`src/rtl/exp_arbiter.sv`:
```
// Round-robin arbiter/sequencer sharing one exponential-series datapath
// among N requesters, with a watchdog that aborts a stuck run.
module exp_arbiter #(
  parameter int unsigned N       = 4,
  parameter int unsigned XW      = 8,
  parameter int unsigned RW      = 16,
  parameter int unsigned TIMEOUT = 255
) (
  input  logic            clk,
  input  logic            rst,
  input  logic [N-1:0]    req,
  input  logic [N*XW-1:0] x_in,
  output logic [N-1:0]    gnt,
  output logic            done,
  output logic            err,
  output logic [RW-1:0]   result,
  output logic            dp_start,
  output logic [XW-1:0]   dp_x,
  input  logic            dp_ready,
  input  logic [RW-1:0]   dp_result
);

  localparam int unsigned PW = (N > 1) ? $clog2(N) : 1;
  localparam int unsigned IW = PW + 1;
  localparam int unsigned WW = 8;

  localparam logic [2:0] S_IDLE  = 3'd0;
  localparam logic [2:0] S_START = 3'd1;
  localparam logic [2:0] S_RUN   = 3'd2;
  localparam logic [2:0] S_DONE  = 3'd3;
  localparam logic [2:0] S_ERR   = 3'd4;

  logic [2:0]    state;
  logic [2:0]    state_nxt;
  logic [PW-1:0] ptr;
  logic [PW-1:0] ptr_nxt;
  logic [WW-1:0] wd;
  logic [WW-1:0] wd_nxt;
  logic [N-1:0]  gnt_nxt;
  logic [XW-1:0] dp_x_nxt;
  logic [RW-1:0] result_nxt;

  logic          pick_vld_c;
  logic [PW-1:0] pick_c;
  logic [IW-1:0] idx_c;
  logic [XW-1:0] pick_x_c;

  // First pending request scanning upward from ptr, wrapping at N
  always_comb begin
    pick_vld_c = 1'b0;
    pick_c     = '0;
    idx_c      = '0;
    for (int unsigned i = 0; i < N; i++) begin
      idx_c = IW'(ptr) + IW'(i);
      if (idx_c >= IW'(N)) begin
        idx_c = idx_c - IW'(N);
      end
      if (!pick_vld_c && req[PW'(idx_c)]) begin
        pick_vld_c = 1'b1;
        pick_c     = PW'(idx_c);
      end
    end
  end

  // Operand lane of the selected requester
  always_comb begin
    pick_x_c = '0;
    for (int unsigned i = 0; i < N; i++) begin
      if (PW'(i) == pick_c) begin
        pick_x_c = x_in[i*XW +: XW];
      end
    end
  end

  // Next-state and next-register values; watchdog overrides the normal exit
  always_comb begin
    state_nxt  = state;
    ptr_nxt    = ptr;
    wd_nxt     = wd;
    gnt_nxt    = gnt;
    dp_x_nxt   = dp_x;
    result_nxt = result;
    case (state)
      S_IDLE: begin
        if (pick_vld_c && dp_ready) begin
          state_nxt = S_START;
          gnt_nxt   = N'(1) << pick_c;
          dp_x_nxt  = pick_x_c;
          ptr_nxt   = (32'(pick_c) == N - 1) ? '0 : PW'(pick_c + 1'b1);
          wd_nxt    = '0;
        end
      end
      S_START, S_RUN: begin
        if (wd == WW'(TIMEOUT)) begin
          state_nxt = S_ERR;
        end else begin
          wd_nxt = wd + 1'b1;
          if (state == S_START && !dp_ready) begin
            state_nxt = S_RUN;
          end else if (state == S_RUN && dp_ready) begin
            state_nxt  = S_DONE;
            result_nxt = dp_result;
          end
        end
      end
      S_DONE, S_ERR: begin
        state_nxt = S_IDLE;
        gnt_nxt   = '0;
      end
      default: begin
        state_nxt = S_IDLE;
        gnt_nxt   = '0;
      end
    endcase
  end

  // State, datapath-side registers and registered state decodes
  always_ff @(posedge clk) begin
    if (rst) begin
      state    <= S_IDLE;
      ptr      <= '0;
      wd       <= '0;
      gnt      <= '0;
      dp_x     <= '0;
      result   <= '0;
      done     <= 1'b0;
      err      <= 1'b0;
      dp_start <= 1'b0;
    end else begin
      state    <= state_nxt;
      ptr      <= ptr_nxt;
      wd       <= wd_nxt;
      gnt      <= gnt_nxt;
      dp_x     <= dp_x_nxt;
      result   <= result_nxt;
      done     <= (state_nxt == S_DONE);
      err      <= (state_nxt == S_ERR);
      dp_start <= (state_nxt == S_START);
    end
  end

endmodule

```
`config.mk`:
```
export PLATFORM = ihp-sg13g2
export DESIGN_NAME = exp_arbiter
export DESIGN_NICKNAME = d
export VERILOG_FILES = /design/src/rtl/exp_arbiter.sv
export SDC_FILE = /design/constraint.sdc
export NUM_CORES = 1
export LEC_CHECK = 0
export BUFFER_PORTS_ARGS = -buffer_cell sg13g2_buf_2
export CORE_ASPECT_RATIO = 0.8
export CORE_MARGIN = 24
export CORE_UTILIZATION = 50
export CTS_BUF_LIST = sg13g2_buf_8
export DETAILED_ROUTE_END_ITERATION = 6
export GPL_TIMING_DRIVEN = 1
export PLACE_DENSITY = 0.74
export SETUP_SLACK_MARGIN = 0.02
export SLEW_MARGIN = 25
export SYNTH_ARGS = -nofsm -noshare
export SYNTH_HDL_FRONTEND = slang
export SYNTH_SLANG_ARGS = --single-unit
```
`constraint.sdc`:
```
create_clock -name clk -period 1.6 [get_ports clk]
set_clock_uncertainty 0.2 [all_clocks]
set_input_delay 0 -clock clk [delete_from_list [all_inputs] [get_ports clk]]
set_output_delay 0 -clock clk [all_outputs]
set_load 0.02 [all_outputs]
```
==> summary.txt <==
===========================================================================================
Cells after synthesis                                                                   293
Clock period minus worst slack                                                      1.51 ns
CTS root buffer                                                                sg13g2_buf_8
Number of distinct library cells after synthesis                                         34
Setup violations, final                                                                   0
Vias in the first global route                                                         2699
Average wire per standard cell                                                      23.9 µm
Metal2 Routed Length                                                                6530 µm
Synthesized-area fraction occupied by ao, oa, aoi and oai cells                       12.9%
GRT Util Overall                                                                      8.03%
Y dimension of the die                                                               133 µm
Portion of the post-synthesis area used by sequential elements                        46.5%
Floorplan die area                                                               0.0206 mm²
Number of instances in the placed design                                                436
Clock transition at the registers of the reported paths                             0.03 ns
Fraction of synthesized area in multiplexers                                          5.25%
Post-synthesis simple-gate area fraction                                              24.2%
Antenna violation net count after detailed routing                                        0
Number of rows in the core area                                                          21
Slowest stage cell on the critical path                                        sg13g2_dfrbpq_2
Filler Cell Count                                                                       327
Number of buffers added by the clock tree synthesis step                                  9
Share of layout cells above drive strength 1                                          21.3%
Setup TNS                                                                              0 ns
Element type at the critical path start                                            register
Transition time at the pin with the least slew margin                              0.283 ns
Post-placement worst setup slack                                                 0.00890 ns
Synthesized flop and latch total                                                         43
Synth Area per Inst                                                                15.5 µm²
Number of synthesis warnings                                                              1
Sequential cell area in the final layout                                        0.00211 mm²
Slew HR                                                                               88.7%
Final Instance Count excl. Fillers                                                      502
Metal4 layer wire length in the routed design                                        334 µm
Overall die width                                                                    154 µm
Routability Congestion                                                                0.567
Maximum clock rate                                                                0.662 GHz
Final worst setup slack                                                           0.0885 ns
Initial Util                                                                          53.8%
Skew-Pair Late Insertion Delay                                                      0.17 ns
Crit path arrival time                                                              1.34 ns
Power density of the placed cells                                                417 mW/mm²
Max Transition Viols Final                                                                0
Cell types occupying the most area after synthesis                             sg13g2_dfrbpq_1 (47%), sg13g2_a21oi_1 (5.4%), sg13g2_mux2_1 (4.8%)
Global-route wire length before repair                                             18300 µm
Largest net degree at the start of global routing                                         9
Max-fanout violation count                                                                0
IR Drop Worst-Case VDD                                                            0.00539 V
Vias per inst                                                                          5.33
Unrepaired setup endpoints after global routing                                          no
Delay of the slowest cell on the worst path                                         0.20 ns
Drc violations                                                                            0
Detailed Route WL                                                                  12000 µm
Core Box Area                                                                   0.00842 mm²
Post-Syn Area                                                                   0.00453 mm²
Post-synth top cells                                                           sg13g2_dfrbpq_1 (43), sg13g2_inv_1 (37), sg13g2_a21oi_1 (27)
Most frequently used cell type in the post-synthesis netlist                   sg13g2_dfrbpq_1
Outcome                                                                        finished, final reports clean
Area occupied by multi-input gates                                              0.00204 mm²
Number of ports placed on the die boundary                                               86
Number of iterations in the first detailed-routing pass                                   4
Total number of nets in the final design                                                554
Final core area utilization                                                           79.7%
Clock net sink count                                                                     43
Primary FF master, synth                                                       sg13g2_dfrbpq_1
Max-capacitance violation count                                                           0
Path category of the worst min-delay check                                     primary input to register
Metal3 wire len                                                                     5160 µm
Area growth from synthesis to final layout                                            48.1%
Main combinational cell family by area after synthesis                         simple AND/OR/NAND/NOR gates
CTS tree                                                                               done
Standby leakage power                                                                161 nW
Final Hold Violating Endpoints                                                            0
Number of input and output port buffers inserted                                         85
Xor/xnor share of the synthesized area                                                2.56%
Biggest area consumer among synthesized cells                                  sg13g2_dfrbpq_1
Peak fanout along the critical path                                                       8
Number of design-rule violations left by the first detailed-router iteration            135
Tap Cells                                                                                 0
Critical path, cell by cell                                                    mux2_2 > and2_2 > nor3_2 > buf_8 > mux2_1 > a221oi_1
Required arrival time at the worst endpoint                                         1.43 ns
Initial antenna violation count                                                           0
Maximum root-to-sink buffer count                                                         2
HPWL after detailed placement                                                       8180 µm
Final clock period utilization by the worst path                                      94.5%
# H-tree levels                                                                           3
Area share of the leading cell type in the synthesized netlist                        46.5%
Number of inserted diodes                                                                 0
Total number of vias                                                                   2675
Critical Path Sink Type                                                            register
Total congestion overflow after global routing                                            0
Critical path type                                                             register to register
===========================================================================================
kinds of logic (layout without fill, tap and decap cells):
kind of cell,count (synthesis),count (layout)
other cells,1,43
buf+inv,50,217
flops,43,43
simple gates,121,121
mux,13,13
compound gates,57,57
xor+xnor,8,8
flip-flops by register name, summed over array words and instances, names as in the netlist:
signal and flops:
gnt 4, ptr 2, err 1, state 2, done 1, dp_start 1, result 16, dp_x 8
wd 8
routing by layer:
layer	part of all wire, %	up-vias	global-route usage, %
Metal1	-	1390	-
Metal2	54	1222	20.4
Metal3	43	63	12.5
Metal4	2.8	0	0.0889
Metal5	0	-	0
worst max-delay path, delay by kind of cell, from the launching register on:
kind                   cells  cell delay (ns)
AOI/OAI and AO/OA          1             0.16
muxes                      2             0.36
buffers and inverters      1             0.14
DFF                        1             0.20
and+or+nand+nor            2             0.30
final cells by class:
type / instances / area share [%]
sequential: 43 / 31.4
multi-input combinational: 199 / 30.3
timing repair buffer: 166 / 27.0
tie: 43 / 4.65
clock buffer: 9 / 3.16
inverter: 37 / 3.00
clock inverter: 5 / 0.406
stage by stage:
stage               area (µm²)  total power [mW]  hold slack, ns
floorplan                 4830              1.87         -0.0942
global placement          5650              2.00         -0.0286
detailed placement        5650              2.01         -0.0227
CTS                       6690              2.79         0.00385
global route              6710              2.91          0.0157
finish                    6710              2.80          0.0226
power breakdown:
part	internal (mW)	total [mW]	switching [mW]
registers	1.55	1.57	0.0273
logic	0.267	0.524	0.257
clock network	0.422	0.703	0.281
cells in the final DEF, fill, tap and decap left out, drive strengths merged, types with 5 or more instances in the layout:
master       count
inv             42
mux2            13
nor3            11
o21ai           15
xnor2            7
nand2           26
dlygate4sd3     48
and2             5
nor4             8
a21oi           28
nand2b          24
a221oi           8
nor2b            8
nand3           19
tiehi           43
nor2            15
dfrbpq          43
buf            127
worst paths after layout:
kind	startpoint	slack, ns	cells past startpoint	endpoint
max reg2reg	ptr[1]$_SDFFE_PP0P_	0.09	6	dp_x[3]$_SDFFE_PP0P_
min	x_in[5]	0.02	5	dp_x[5]$_SDFFE_PP0P_
min reg2reg	gnt[3]$_SDFFE_PP0P_	0.10	2	gnt[3]$_SDFFE_PP0P_
max	ptr[1]$_SDFFE_PP0P_	0.09	6	dp_x[3]$_SDFFE_PP0P_
repair_timing:
action | 4_1_cts | 5_1_grt
cloned | 0 | 0
setup buffers | 2 | 2
endpoints found under the setup margin | 2 | 9
endpoints found under the hold margin | 35 | 0
hold buffers | 48 | 0
gates resized for setup | 0 | 1
pin swaps | 1 | 2
(Power assumes the default switching activity.)
